## src/rtl/lsu.sv

```systemverilog
// Load/store unit: bridges core address/store data to a valid/ready word bus.
// Optional misaligned-access trap enabled by defining LSU_MISALIGN_TRAP_EN.
module lsu #(
    parameter int unsigned TIMEOUT_CYCLES = 16
) (
    input  logic        clk,
    input  logic        reset,
    input  logic        mem_req,
    input  logic        mem_we,
    input  logic [2:0]  funct3,
    input  logic [31:0] addr,
    input  logic [31:0] wdata,
    output logic [31:0] readdata,
    output logic        stall,
    output logic        fault,
    output logic        bus_valid,
    input  logic        bus_ready,
    output logic        bus_we,
    output logic [31:0] bus_addr,
    output logic [3:0]  bus_wstrb,
    output logic [31:0] bus_wdata,
    input  logic [31:0] bus_rdata
);

    typedef enum logic [1:0] {StIdle, StReq, StDone} state_e;

    state_e      state_q;
    logic [7:0]  cnt_q;
    logic [2:0]  f3_q;
    logic [1:0]  off_q;
    logic [31:0] readdata_q;
    logic [31:0] bus_addr_q;
    logic [31:0] bus_wdata_q;
    logic [3:0]  bus_wstrb_q;
    logic        bus_we_q;
    logic        bus_valid_q;
    logic        fault_q;

    logic [2:0]  f3_n;
    logic [1:0]  off_n;
    logic [3:0]  wstrb_n;
    logic [31:0] wdata_n;
    logic [31:0] ld_data;
    logic [7:0]  ld_byte;
    logic [15:0] ld_half;

    // Illegal encodings behave as a word access.
    always_comb begin
        case (funct3)
            3'b000, 3'b001, 3'b010, 3'b100, 3'b101: f3_n = funct3;
            default:                                f3_n = 3'b010;
        endcase
    end

`ifdef LSU_MISALIGN_TRAP_EN
    logic misalign;
    assign misalign = ((f3_n[1:0] == 2'b01) && addr[0]) ||
                      ((f3_n[1:0] == 2'b10) && (addr[1:0] != 2'b00));
`endif

    // Offset bits below the access size are forced to zero.
    always_comb begin
        case (f3_n[1:0])
            2'b00:   off_n = addr[1:0];
            2'b01:   off_n = {addr[1], 1'b0};
            default: off_n = 2'b00;
        endcase
    end

    always_comb begin
        wstrb_n = 4'b0000;
        wdata_n = wdata;
        case (f3_n[1:0])
            2'b00: begin
                wstrb_n = 4'b0001 << off_n;
                wdata_n = {4{wdata[7:0]}};
            end
            2'b01: begin
                wstrb_n = off_n[1] ? 4'b1100 : 4'b0011;
                wdata_n = {2{wdata[15:0]}};
            end
            default: begin
                wstrb_n = 4'b1111;
                wdata_n = wdata;
            end
        endcase
        if (!mem_we) wstrb_n = 4'b0000;
    end

    always_comb begin
        ld_byte = 8'(bus_rdata >> {off_q, 3'b000});
        ld_half = off_q[1] ? bus_rdata[31:16] : bus_rdata[15:0];
        case (f3_q)
            3'b000:  ld_data = {{24{ld_byte[7]}}, ld_byte};
            3'b001:  ld_data = {{16{ld_half[15]}}, ld_half};
            3'b100:  ld_data = {24'h0, ld_byte};
            3'b101:  ld_data = {16'h0, ld_half};
            default: ld_data = bus_rdata;
        endcase
    end

    always_ff @(posedge clk or posedge reset) begin
        if (reset) begin
            state_q     <= StIdle;
            cnt_q       <= 8'd0;
            f3_q        <= 3'b000;
            off_q       <= 2'b00;
            readdata_q  <= 32'h0;
            bus_addr_q  <= 32'h0;
            bus_wdata_q <= 32'h0;
            bus_wstrb_q <= 4'b0000;
            bus_we_q    <= 1'b0;
            bus_valid_q <= 1'b0;
            fault_q     <= 1'b0;
        end else begin
            case (state_q)
                StIdle: begin
                    fault_q <= 1'b0;
                    if (mem_req) begin
`ifdef LSU_MISALIGN_TRAP_EN
                        if (misalign) begin
                            state_q    <= StDone;
                            fault_q    <= 1'b1;
                            readdata_q <= 32'h0;
                        end else begin
`else
                        begin
`endif
                            state_q     <= StReq;
                            bus_valid_q <= 1'b1;
                            bus_addr_q  <= {addr[31:2], 2'b00};
                            bus_we_q    <= mem_we;
                            bus_wstrb_q <= wstrb_n;
                            bus_wdata_q <= wdata_n;
                            f3_q        <= f3_n;
                            off_q       <= off_n;
                            cnt_q       <= 8'(TIMEOUT_CYCLES);
                        end
                    end
                end
                StReq: begin
                    if (bus_ready) begin
                        bus_valid_q <= 1'b0;
                        if (!bus_we_q) readdata_q <= ld_data;
                        state_q <= StDone;
                    end else if (cnt_q == 8'd0) begin
                        bus_valid_q <= 1'b0;
                        fault_q     <= 1'b1;
                        readdata_q  <= 32'h0;
                        state_q     <= StDone;
                    end else begin
                        cnt_q <= cnt_q - 8'd1;
                    end
                end
                StDone: begin
                    fault_q <= 1'b0;
                    state_q <= StIdle;
                end
                default: state_q <= StIdle;
            endcase
        end
    end

    assign stall     = ((state_q == StIdle) && mem_req) || (state_q == StReq);
    assign readdata  = readdata_q;
    assign fault     = fault_q;
    assign bus_valid = bus_valid_q;
    assign bus_we    = bus_we_q;
    assign bus_addr  = bus_addr_q;
    assign bus_wstrb = bus_wstrb_q;
    assign bus_wdata = bus_wdata_q;

endmodule

```

## config.mk

```make
export PLATFORM = ihp-sg13g2
export DESIGN_NAME = lsu
export DESIGN_NICKNAME = d
export VERILOG_FILES = /design/src/rtl/lsu.sv
export SDC_FILE = /design/constraint.sdc
export NUM_CORES = 1
export LEC_CHECK = 0
export BUFFER_PORTS_ARGS = -buffer_cell sg13g2_buf_2
export CELL_PAD_IN_SITES_DETAIL_PLACEMENT = 1
export CELL_PAD_IN_SITES_GLOBAL_PLACEMENT = 2
export CORE_AREA = 20 20 189 234
export CTS_BUF_LIST = sg13g2_buf_4 sg13g2_buf_8
export CTS_CLUSTER_SIZE = 4
export DETAILED_ROUTE_END_ITERATION = 8
export DIE_AREA = 0 0 209 254
export GPL_TIMING_DRIVEN = 1
export PLACE_DENSITY_LB_ADDON = 0.1
export SKIP_CTS_REPAIR_TIMING = 1
export SLEW_MARGIN = 5
export SYNTH_ARGS = -nofsm -noshare
export SYNTH_HDL_FRONTEND = slang
export SYNTH_SLANG_ARGS = --single-unit
```

## constraint.sdc

```tcl
create_clock -name clk -period 7.3 [get_ports clk]
set_clock_uncertainty 0.15 [all_clocks]
set_input_delay 1.095 -clock clk [delete_from_list [all_inputs] [get_ports clk]]
set_output_delay 1.095 -clock clk [all_outputs]
set_load 0.1 [all_outputs]
```

---- Word-level counts from Yosys, hierarchy flattened ----
Cells that the tools add are included.
word-level totals
  input port bits ......................... 104
  output and inout port bits .............. 104
  bits in registers ....................... 116
  word-level logic and storage cells ...... 74
cells by class
  multiplexer cells ....................... 26
  $add $sub $neg .......................... 1
  shift-type cells ........................ 2
  equal/unequal tests ..................... 16
  reduce and logical (&&, ||, !) cells .... 18
operator list
  operator                                                            number
  32-bit case mux with 4 select lines                                 1
  32-bit 2-to-1 mux                                                   3
  32-bit case mux with 2 select lines                                 1
  32-bit by 5-bit >> shifter with 8-bit output                        1
  8-bit 2-to-1 mux                                                    3
  16-bit 2-to-1 mux                                                   1
  8-bit case mux with 2 select lines                                  1
  3-bit == test, second input constant                                4
  2-bit inequality test, second input constant                        5
  3-bit AND reduction                                                 3
  8-bit zero test                                                     1
  4-bit 2-to-1 mux                                                    2
  2-bit case mux with 2 select lines                                  2
  4-bit case mux with 2 select lines                                  1
  8-bit by 1-bit subtractor with 8-bit output, second input constant  1
  3-bit by 1-bit == test with 1-bit output, second input constant     2
  3-bit zero test                                                     2
  2-bit 2-to-1 mux                                                    3
  2-bit nonzero test                                                  3
  1-bit 2-to-1 mux                                                    5
  5-bit OR reduction                                                  1
  2-bit by 1-bit == test with 1-bit output, second input constant     2
  2-bit zero test                                                     2
  1-bit case mux with 2 select lines                                  2
  10 further kinds                                                    11

---- Logic depth before layout (Yosys ltp) ----
Gate-level depths: netlist of run 1.
  word-level depth ........................ 8
  depth in mapped cells ................... 7
  depth with buffers taken out ............ 5

---- Worst setup path before layout of run 1 ----
No wires, ideal clock.
  path type ............................... in2out
  start point ............................. input port mem_req
  end point ............................... output port stall
  stages on the path ...................... 4
  data required time ...................... 6.055 ns
  buffers on the path ..................... 1
  slack ................................... 4.442 ns
  data arrival time ....................... 1.613 ns
  cells stage by stage .................... nor2_1 -> or2_1 -> buf_1 -> inv_1
on the way
  word-level cells in the longest chain between the ends .. 2
ends and longest elaborated chain
  what                line  source
  start: declaration  8     input logic mem_req,
  1-bit logical AND   164   assign stall = ((state_q == StIdle) && mem_req) || (state_q == StReq);
  1-bit logical OR    164
  end: declaration    14    output logic stall,
No other way between the ends.

---- Worst setup path in the final report of run 1 ----
Same ends and word-level chain as after synthesis.

==> results of run 1 <==
[cells in the mapped netlist, drive strengths merged, types with 4 or more instances]
cell    count
a21o        5
a21oi      26
a221oi      5
a22oi      20
and3        4
and4        5
buf        54
dfrbpq    116
inv        11
mux2       67
nand2      44
nand2b     13
nand3      49
nand3b      5
nor2       11
nor2b      24
nor3        8
nor4        6
o21ai      74
[through the flow]
step                      total power [uW]  hold slack, ps  instances
after floorplan                       2698           104.3        559
after global placement                3040           122.0        779
after detailed placement              3053           123.1        779
after CTS                             3786           132.3        840
after global routing                  3920           154.0        840
final                                 3750           129.0        840
[cell type report]
cell class,instances,area (sq um),area share (%)
multi-input cells,376,4166,30.85
clock buffers,49,1156,8.558
clock inverters,12,65.32,0.4837
flip-flops and latches,116,5683,42.08
inverters,11,59.88,0.4434
repair buffers,274,2361,17.48
tie cells,2,14.52,0.1075
[power by group]
part	switching, uW	internal (uW)
Combinational	1250	405
Clock	228	494
Sequential	116	1250
[cells by family (layout without fill, tap and decap cells)]
family	after synthesis	in the layout	synth area share, %
flops	116	116	53.89
buf+inv	65	346	6.539
other cells	1	2	0.06883
compound gates	130	130	12.00
mux	69	69	12.25
simple gates	177	177	15.25
[registers in the layout, summed over array words and instances (netlist names)]
register   flops
bus_addr      30
bus_wdata     32
bus_wstrb      4
cnt_q          8
f3_q           3
off_q          2
bus_valid      1
bus_we         1
fault          1
state_q        2
readdata      32
[how the worst min path moves through the flow]
stage,from,to,slack (ps),depth (start not counted)
2_1_floorplan,cnt_q[7],cnt_q[7],100,2
3_3_place_gp,cnt_q[7],cnt_q[7],120,2
3_5_place_dp,cnt_q[7],cnt_q[7],120,2
4_1_cts,cnt_q[7],cnt_q[7],130,2
5_1_grt,readdata[2],readdata[2],150,2
6_report,cnt_q[7],cnt_q[7],130,2
[critical path, stage by stage]
cell,delay [ps]
buf_2,70
nor2_1,30
or2_1,140
inv_1,60
buf_2,220
[per-layer routing]
metal | up-vias | GRT usage [%] | wire [um]
Metal1 | 2626 | - | -
Metal2 | 2410 | 17.81 | 15330
Metal3 | 39 | 12.22 | 13570
Metal4 | 0 | 0 | 173
Metal5 | - | 0 | 0
==> metrics.csv, run 1 <==
stage,metric,value,unit
grt,grt_overflow_total,0,
finish,area_delta_synth_final,28.06,%
routing,drcViolationCount,0,
clock_tree,cts_buffer_depth,3,
floorplan,die_area,53090,sq um
clock_tree,clk_latency,300,ps
setup_path,ff2ff_setup_slack,5200,ps
sta,finalCriticalPeriod,2860,ps
finish,nFillCells,2434,
sta,setup_violations,0,
sta,period_share,39.18,%
logic_synthesis,yosys.area.top_type_share,53.89,%
routing,drtIter0Drc,157,
routing,via_per_inst,6.042,
floorplan,die_h,254,um
sta,finalWorstSetupSlack,4440,ps
logic_synthesis,synth_ff_type,dfrbpq_1,
placement,io_buffers,205,
run,maxCapViolCount,0,
sta,max_freq,0.3496,GHz
setup_path,worstPathRequired,6050,ps
finish,fin_nets,934,
placement,place_ws,4244,ps
clock_tree,clock-sinks,116,
grt,grt_start_max_net_pins,17,
setup_path,crit_path_max_fanout,4,
routing,wirelength,29.07,mm
hold_path,hp-class,reg -> reg,
setup_path,critPathKind,in -> out,
setup_path,setup.worst_path.end_class,primary output,
routing,antenna_left,0,
logic_synthesis,synthCells,558,
clock_tree,root_buffer,buf_8,
logic_synthesis,yosysWarnings,1,
setup_path,r2r_end,bus_addr[14],
placement,place_hpwl,23.97,mm
sta,drv_fanout,1,
logic_synthesis,ys_seq_elements,116,
sta,worst_pin_slew,407.0,ps
sta,final_max_slew_viol_count,0,
setup_path,worstSetupStartpoint,mem_req,
setup_path,crit_path_end,stall,
placement,gp_congestion,0.6003,
setup_path,crit_path_start_kind,primary input,
finish,drive_gt1_share,30.71,%
sta,finalHoldViolCount,0,
pwr,powerDensity,277.7,nW/um^2
clock_tree,clkSlewWorstSetupHoldPaths,20,ps
routing,wl_per_cell,34.61,um
logic_synthesis,yosysUniqueCellTypes,30,
finish,final_cell_mix,"buf_2 (205), dfrbpq_1 (116), o21ai_1 (74)",
outcome,violations,fanout limit,
grt,grt_pass1_wl,43.73,mm
logic_synthesis,syn_area,10550,sq um
outcome,status,finished with violations,
floorplan,io-pin-count,208,
logic_synthesis,yosysSeqAreaShare,53.89,%
setup_path,rr_worst_depth,8,
logic_synthesis,synth_area_leaders,"dfrbpq_1 (54%), mux2_1 (12%), o21ai_1 (6.4%), nand3_1 (4.2%), nand2_1 (3.0%)",
grt,grt_usage,7.357,%
floorplan,taps,0,
finish,layout_commonest_cell,buf_2,
floorplan,initial_core_util,30.11,%
finish,finish.utilization,38.55,%
routing,drt_first_pass_iters,4,
placement,placed_area,12280,sq um
logic_synthesis,yosys.area.top_type,dfrbpq_1,
setup_path,r2r_start,state_q[0],
setup_path,worstPathArrival,1620,ps
pwr,vdd_drop_max,0.004371,V
clock_tree,cts_made_buffers,49,
sta,setup_tns,0,ps
logic_synthesis,avgSynthCellArea,18.90,sq um
sta,max_slew_margin,83.77,%
grt,antenna_found_initial,0,
clock_tree,htreeDepth,5,
finish,fin_area,13500,sq um
grt,grt_pass1_vias,5739,
sta,rsz0062_at_grt,false,
finish,antenna_cells,0,
pwr,leakage,1.368,uW
clock_tree,cts_tree,built,
floorplan,rows,55,
routing,dr_total_vias,5075,
floorplan,coreArea,35030,sq um
floorplan,die_w,209,um
No activity file was read; power rests on OpenSTA's default activity.
==> inputs of run 2 (changes only) <==
ABC_AREA = 1   (was unset)
clock period = 3 ns   (was 7.3 ns; I/O delays follow)
==> run 2 against run 1 <==
- highest routed layer unchanged
- register-to-register slack got worse by 4300 ps
- die area unchanged
- largest power group unchanged
- non-clock buffer count up 5
- clock-buffer cell count did not move
- core utilization increased by 0.54 points
- final cell count is 13% higher
- critical path type is now reg -> reg
- critical path depth up 5
- the flow still finishes with violations (fanout limit)
- sequential share of layout area is 0.59 points lower
- global-route usage up 0.064 points
==> metrics.csv, run 2 <==
stage,metric,value,unit,change
run,maxCapViolCount,0,,unchanged
routing,drcViolationCount,0,,unchanged
sta,setup_violations,0,,unchanged
finish,final_cell_mix,"buf_2 (205), nand2_1 (161), dfrbpq_1 (116)",,"was buf_2 (205), dfrbpq_1 (116), o21ai_1 (74)"
clock_tree,clock-sinks,116,,unchanged
logic_synthesis,yosysSeqAreaShare,54.11,%,was 53.89%
sta,finalCriticalPeriod,2097,ps,
logic_synthesis,yosysUniqueCellTypes,27,,was 30
setup_path,cp_slowest_cell,nand3_1,,was buf_2
setup_path,path_delay_family,simple AND/OR/NAND/NOR gates,,was buffers and inverters
sta,final_max_slew_viol_count,0,,unchanged
sta,worst_pin_slew,481.4,ps,was 407.0 ps
clock_tree,clk_latency,300,ps,about the same
finish,finish.utilization,39.10,%,was 38.55%
grt,grt_pass1_vias,6002,,"was 5,739"
logic_synthesis,synth_area_leaders,"dfrbpq_1 (54%), nand2_1 (11%), mux2_1 (6.6%), a21oi_1 (5.2%), nand3_1 (3.7%)",,"was dfrbpq_1 (54%), mux2_1 (12%), o21ai_1 (6.4%), nand3_1 (4.2%), nand2_1 (3.0%)"
sta,rsz0062_at_grt,false,,unchanged
placement,place_hpwl,24.18,mm,was 23.97 mm
grt,metal3_usage,12.03,%,was 12.22%
clock_tree,clkSlewWorstSetupHoldPaths,20,ps,about the same
logic_synthesis,ys_seq_elements,116,,unchanged
finish,fin_nets,1040,,was 934
setup_path,slowest_delay,400,ps,was 220 ps
grt,grt_usage,7.421,%,was 7.357%
clock_tree,root_buffer,buf_8,,unchanged
floorplan,die_area,53090,sq um,unchanged
finish,antenna_cells,0,,unchanged
setup_path,worstPathRequired,3030,ps,was 6050 ps
setup_path,crit_buf_inv,2,,was 3
routing,via_per_inst,5.634,,was 6.042
sta,max_freq,0.4770,GHz,
logic_synthesis,syn_area,10500,sq um,"was 10,550 sq um"
sta,period_share,69.89,%,
finish,drive_gt1_share,29.07,%,was 30.71%
logic_synthesis,avgSynthCellArea,16.18,sq um,was 18.90 sq um
placement,placed_area,12470,sq um,"was 12,280 sq um"
finish,area_delta_synth_final,30.39,%,was 28.06%
routing,drt_first_pass_iters,4,,unchanged
grt,grt_start_max_net_pins,17,,unchanged
logic_synthesis,synthCells,649,,was 558
clock_tree,cts_tree,built,,unchanged
logic_synthesis,synth_ff_type,dfrbpq_1,,unchanged
finish,layout_commonest_cell,buf_2,,unchanged
sta,finalHoldViolCount,0,,unchanged
sta,finalWorstSetupSlack,903.3,ps,was 4440 ps
sta,drv_fanout,1,,unchanged
logic_synthesis,yosys.area.top_type,dfrbpq_1,,unchanged
sta,setup_tns,0,ps,unchanged
outcome,violations,fanout limit,,unchanged
setup_path,worstPathArrival,2130,ps,was 1620 ps
pwr,leakage,1.332,uW,was 1.368 uW
floorplan,rows,55,,unchanged
pwr,vdd_drop_max,0.007567,V,was 0.004371 V
grt,grt_pass1_wl,44.09,mm,was 43.73 mm
finish,fin_area,13700,sq um,"was 13,500 sq um"
pwr,powerDensity,651.6,nW/um^2,was 277.7 nW/um^2
routing,wl_per_cell,31.02,um,was 34.61 um
grt,use_metal2,18.32,%,was 17.81%
routing,dr_total_vias,5330,,"was 5,075"
placement,gp_congestion,0.5669,,was 0.6003
setup_path,critPathMostFrequentCell,nand3_1,,was buf_2
logic_synthesis,yosys.area.top_type_share,54.11,%,was 53.89%
clock_tree,htreeDepth,5,,unchanged
grt,grt_overflow_total,0,,unchanged
logic_synthesis,yosysMostFrequentCell,nand2_1,,was dfrbpq_1
hold_path,hp-class,reg -> reg,,unchanged
placement,io_buffers,205,,unchanged
clock_tree,cts_buffer_depth,3,,unchanged
sta,max_slew_margin,80.80,%,was 83.77%
routing,antenna_left,0,,unchanged
setup_path,setup.worst_path.end_class,flop,,was primary output
grt,grt_busiest_layer,Metal2,,unchanged
floorplan,io-pin-count,208,,unchanged
floorplan,coreArea,35030,sq um,unchanged
floorplan,die_w,209,um,unchanged
logic_synthesis,yosysWarnings,1,,unchanged
placement,place_ws,931.1,ps,was 4244 ps
logic_synthesis,synth_common_cells,"nand2_1 (161), dfrbpq_1 (116), a21oi_1 (60)",,"was dfrbpq_1 (116), o21ai_1 (74), mux2_1 (67)"
outcome,status,finished with violations,,unchanged
setup_path,crit_path_max_fanout,8,,was 4
routing,wirelength,29.35,mm,was 29.07 mm
routing,drtIter0Drc,163,,was 157
sta,whs,136.6,ps,was 129.0 ps
floorplan,taps,0,,unchanged
floorplan,initial_core_util,29.99,%,was 30.11%
setup_path,crit_path_start_kind,flop,,was primary input
clock_tree,cts_made_buffers,49,,unchanged
grt,grt.metal4_usage,0.02498,%,was 0%
grt,antenna_found_initial,0,,unchanged
setup_path,path_cells,nor2_2 > nand3_1 > nor3_2 > nand3_1 > nand2_2 > nand3_1 > buf_4 > buf_1 > nand2_1 > nand2_1,,was buf_2 > nor2_1 > or2_1 > inv_1 > buf_2
setup_path,critPathKind,reg -> reg,,was in -> out
floorplan,die_h,254,um,unchanged
-- run 2: worst reg2reg max path, stage delays in order (launching register included) --
cell,delay (ps)
dfrbpq_1,220
nor2_2,80
nand3_1,170
nor3_2,150
nand3_1,250
nand2_2,70
nand3_1,400
buf_4,220
buf_1,160
nand2_1,60
nand2_1,50
-- run 2: stage by stage --
| step | cells | total power [uW] |
|---|---|---|
| after floorplan | 650 | 6329 |
| after global placement | 885 | 7175 |
| after detailed placement | 885 | 7219 |
| after CTS | 946 | 9012 |
| after global routing | 946 | 9352 |
| final | 946 | 8923 |
-- run 2: final timing paths --
check | slack, ps | cells after the start | to | start
max reg2reg | 900 | 10 | readdata[14] | cnt_q[0]
max in group asynchronous | 1530 | 5 | readdata[26] | reset
min in group asynchronous | 380 | 2 | bus_addr[15] | reset
min reg2reg | 140 | 2 | readdata[6] | readdata[6]
max | 900 | 10 | readdata[14] | cnt_q[0]
min | 140 | 2 | readdata[6] | readdata[6]
-- run 2: kinds of logic (layout without fill, tap and decap cells) --
| family | count (synthesis) | in the layout | share of synthesized area [%] |
|---|---|---|---|
| compound gates | 119 | 119 | 10.94 |
| xor+xnor | 1 | 1 | 0.1382 |
| buf+inv | 98 | 394 | 7.049 |
| flops | 116 | 116 | 54.11 |
| mux | 38 | 38 | 6.565 |
| other cells | 1 | 2 | 0.06910 |
| simple gates | 276 | 276 | 21.13 |
-- run 2: layer usage --
layer / up-vias / wire (um)
Metal3: 37 / 13270
Metal5: - / 0
Metal2: 2475 / 15850
Metal1: 2818 / -
Metal4: 0 / 222
-- run 2: layout make-up --
type | count | area, sq um
fill | 2522 | 21330
sequential | 116 | 5683
multi-input combinational | 434 | 4073
timing repair buffer | 279 | 2404
clock buffer | 49 | 1156
inverter | 54 | 299.4
clock inverter | 12 | 65.32
tie | 2 | 14.52
-- run 2: power by group --
part / switching [uW] / internal, uW / total (uW)
Sequential: 260 / 3010 / 3270
Combinational: 3000 / 895 / 3890
Clock: 560 / 1200 / 1760
==> inputs of run 3 (changes only) <==
ABC_AREA = 0   (was 1)
clock period = 2 ns   (was 3 ns; I/O delays follow)
==> run 3 against run 2 <==
- the run still ends with fanout limit unresolved
- clock power is 52% higher
- wire length grew 1.3%
- via count decreased by 2.9%
- cell area is 0.30% lower
- critical path type unchanged
- largest cell class unchanged
- highest routed layer unchanged
==> metrics.csv, run 3 (synthesized netlist as in run 1, its figures left out) <==
stage,metric,value,unit,change
clock_tree,clk_latency,300,ps,about the same
sta,finalCriticalPeriod,1649,ps,was 2097 ps
grt,grt_usage,7.504,%,was 7.421%
clock_tree,htreeDepth,5,,unchanged
sta,worst_pin_slew,330.6,ps,was 481.4 ps
hold_path,hp-class,in -> reg,,was reg -> reg
grt,grt_pass1_wl,44.18,mm,was 44.09 mm
setup_path,worstPathRequired,2030,ps,was 3030 ps
setup_path,r2r_start,cnt_q[1],,was cnt_q[0]
grt,grt_overflow_total,0,,unchanged
setup_path,crit_path_max_fanout,8,,unchanged
sta,setup_violations,0,,unchanged
setup_path,worstPathArrival,1680,ps,was 2130 ps
placement,place_hpwl,23.96,mm,was 24.18 mm
clock_tree,cts_tree,built,,unchanged
floorplan,initial_core_util,30.11,%,was 29.99%
routing,drcViolationCount,0,,unchanged
setup_path,path_cells,nor4_2 > nand4_1 > buf_1 > buf_1 > nand3_1 > o21ai_1,,was nor2_2 > nand3_1 > nor3_2 > nand3_1 > nand2_2 > nand3_1 > buf_4 > buf_1 > nand2_1 > nand2_1
setup_path,critPathKind,reg -> reg,,unchanged
finish,final_cell_mix,"buf_2 (207), dfrbpq_1 (116), buf_1 (78)",,"was buf_2 (205), nand2_1 (161), dfrbpq_1 (116)"
finish,area_delta_synth_final,29.47,%,was 30.39%
placement,gp_congestion,0.5702,,was 0.5669
routing,drtIter0Drc,211,,was 163
floorplan,die_w,209,um,unchanged
floorplan,rows,55,,unchanged
pwr,power_frac_comb,44.3,%,was 43.6%
sta,setup_tns,0,ps,unchanged
routing,dr_total_vias,5178,,"was 5,330"
setup_path,worstSetupStartpoint,cnt_q[1],,was cnt_q[0]
routing,wl_per_cell,34.76,um,was 31.02 um
sta,drv_fanout,1,,unchanged
finish,ff_latch_area,5683,sq um,unchanged
setup_path,crit_buf_inv,2,,unchanged
sta,max_freq,0.6065,GHz,was 0.4770 GHz
grt,grt_start_max_net_pins,17,,unchanged
setup_path,path_delay_family,simple AND/OR/NAND/NOR gates,,unchanged
routing,wirelength,29.72,mm,was 29.35 mm
outcome,status,finished with violations,,unchanged
routing,antenna_left,0,,unchanged
pwr,power.switching,5874,uW,was 3818 uW
routing,drt_first_pass_iters,4,,unchanged
sta,max_slew_margin,86.81,%,was 80.80%
pwr,vdd_drop_max,0.01807,V,was 0.007567 V
setup_path,setup.worst_path.end_class,flop,,unchanged
sta,final_max_slew_viol_count,0,,unchanged
run,maxCapViolCount,0,,unchanged
setup_path,crit_path_start_kind,flop,,unchanged
pwr,powerDensity,1008,nW/um^2,was 651.6 nW/um^2
grt,antenna_found_initial,0,,unchanged
floorplan,die_h,254,um,unchanged
placement,placed_area,12380,sq um,"was 12,470 sq um"
floorplan,io-pin-count,208,,unchanged
clock_tree,clkSlewWorstSetupHoldPaths,30,ps,was 20 ps
clock_tree,root_buffer,buf_8,,unchanged
setup_path,cp_slowest_cell,nand4_1,,was nand3_1
grt,grt_pass1_vias,5793,,"was 6,002"
floorplan,die_area,53090,sq um,unchanged
setup_path,critPathMostFrequentCell,buf_1,,was nand3_1
pwr,p_int,7884,uW,was 5104 uW
outcome,violations,fanout limit,,unchanged
floorplan,coreArea,35030,sq um,unchanged
pwr,p_clk_share,19.4,%,was 19.8%
finish,fin_area,13650,sq um,"was 13,700 sq um"
finish,antenna_cells,0,,unchanged
clock_tree,clock-sinks,116,,unchanged
clock_tree,cts_buffer_depth,3,,unchanged
sta,finalHoldViolCount,0,,unchanged
sta,period_share,82.44,%,was 69.89%
routing,via_per_inst,6.056,,was 5.634
placement,io_buffers,205,,unchanged
sta,rsz0062_at_grt,false,,unchanged
finish,nFillCells,2445,,"was 2,522"
setup_path,slowest_delay,370,ps,was 400 ps
pwr,leakage,1.355,uW,was 1.332 uW
pwr,sw_frac_of_total,42.69,%,was 42.79%
hold_path,min_from,addr[5],,was readdata[6]
pwr,p_seq_share,36.3,%,was 36.6%
clock_tree,cts_made_buffers,49,,unchanged
finish,layout_commonest_cell,buf_2,,unchanged
floorplan,taps,0,,unchanged
finish,fin_nets,949,,"was 1,040"
finish,multi_input_area,4166,sq um,was 4073 sq um
finish,drive_gt1_share,30.64,%,was 29.07%
run 3: changes by cell type in the layout (fill, tap and decap cells not counted), moves of 12 or more:
cell	previous run	this run
nand2_1	161	44
nor2_1	27	11
mux2_1	38	67
a21oi_1	60	25
nand2b_1	1	13
o21ai_1	26	74
nand2_2	16	0
inv_1	65	22
run 3: worst register-to-register path: cells and delay by family, from the launching register on:
family | cells | stage delay, ps
AO/OA/AOI/OAI | 1 | 50
AND/OR/NAND/NOR | 3 | 740
buffers and inverters | 2 | 350
flip-flops | 1 | 230
run 3: layer usage:
metal / wire (um) / vias to the layer above / track usage [%] / part of all wire, %
Metal1: - / 2678 / - / -
Metal2: 15530 / 2446 / 18.07 / 52
Metal3: 13810 / 54 / 12.45 / 46
Metal4: 384 / 0 / 0.1166 / 1.3
Metal5: 0 / - / 0 / 0
run 3: area by class of cell:
| cell class | count | share of cell area (%) |
|---|---|---|
| multi-input cells | 376 | 30.51 |
| inverters | 11 | 0.4518 |
| tie cells | 2 | 0.1063 |
| clock inverters | 12 | 0.4784 |
| flip-flops and latches | 116 | 41.62 |
| repair buffers | 289 | 18.37 |
| clock buffers | 49 | 8.465 |
run 3: power by group through the flow:
stage | logic [uW] | clock network (uW) | registers [uW]
final | 6090 | 2670 | 4990
after global routing | 6430 | 2860 | 5100
after CTS | 6160 | 2720 | 5020
after detailed placement | 6150 | 0 | 5020
after global placement | 6090 | 0 | 5020
after floorplan | 1810 | 0 | 8020
run 3: through the flow:
stage | util (%) | hold WS (ps) | worst slack [ps] | instances | total power [uW]
after detailed placement | 35.35 | 124.0 | 365.7 | 791 | 11170
after CTS | 38.84 | 11.50 | 354.3 | 852 | 13900
after global placement | 35.35 | 123.5 | 412.6 | 791 | 11110
after floorplan | - | 104.3 | 325.3 | 559 | 9833
final | 38.98 | 41.20 | 351.3 | 855 | 13760
after global routing | 38.98 | 1.556 | 221.6 | 855 | 14380
run 3: path summary, 6_finish.rpt:
check	to	slack, ps	cells past startpoint
worst max-delay path	readdata[1]	350	6
worst min-delay path	bus_addr[5]	40	2
worst max register to register	readdata[1]	350	6
worst min register to register	cnt_q[7]	130	2
max in group asynchronous	readdata[18]	1020	4
min in group asynchronous	bus_addr[29]	260	3
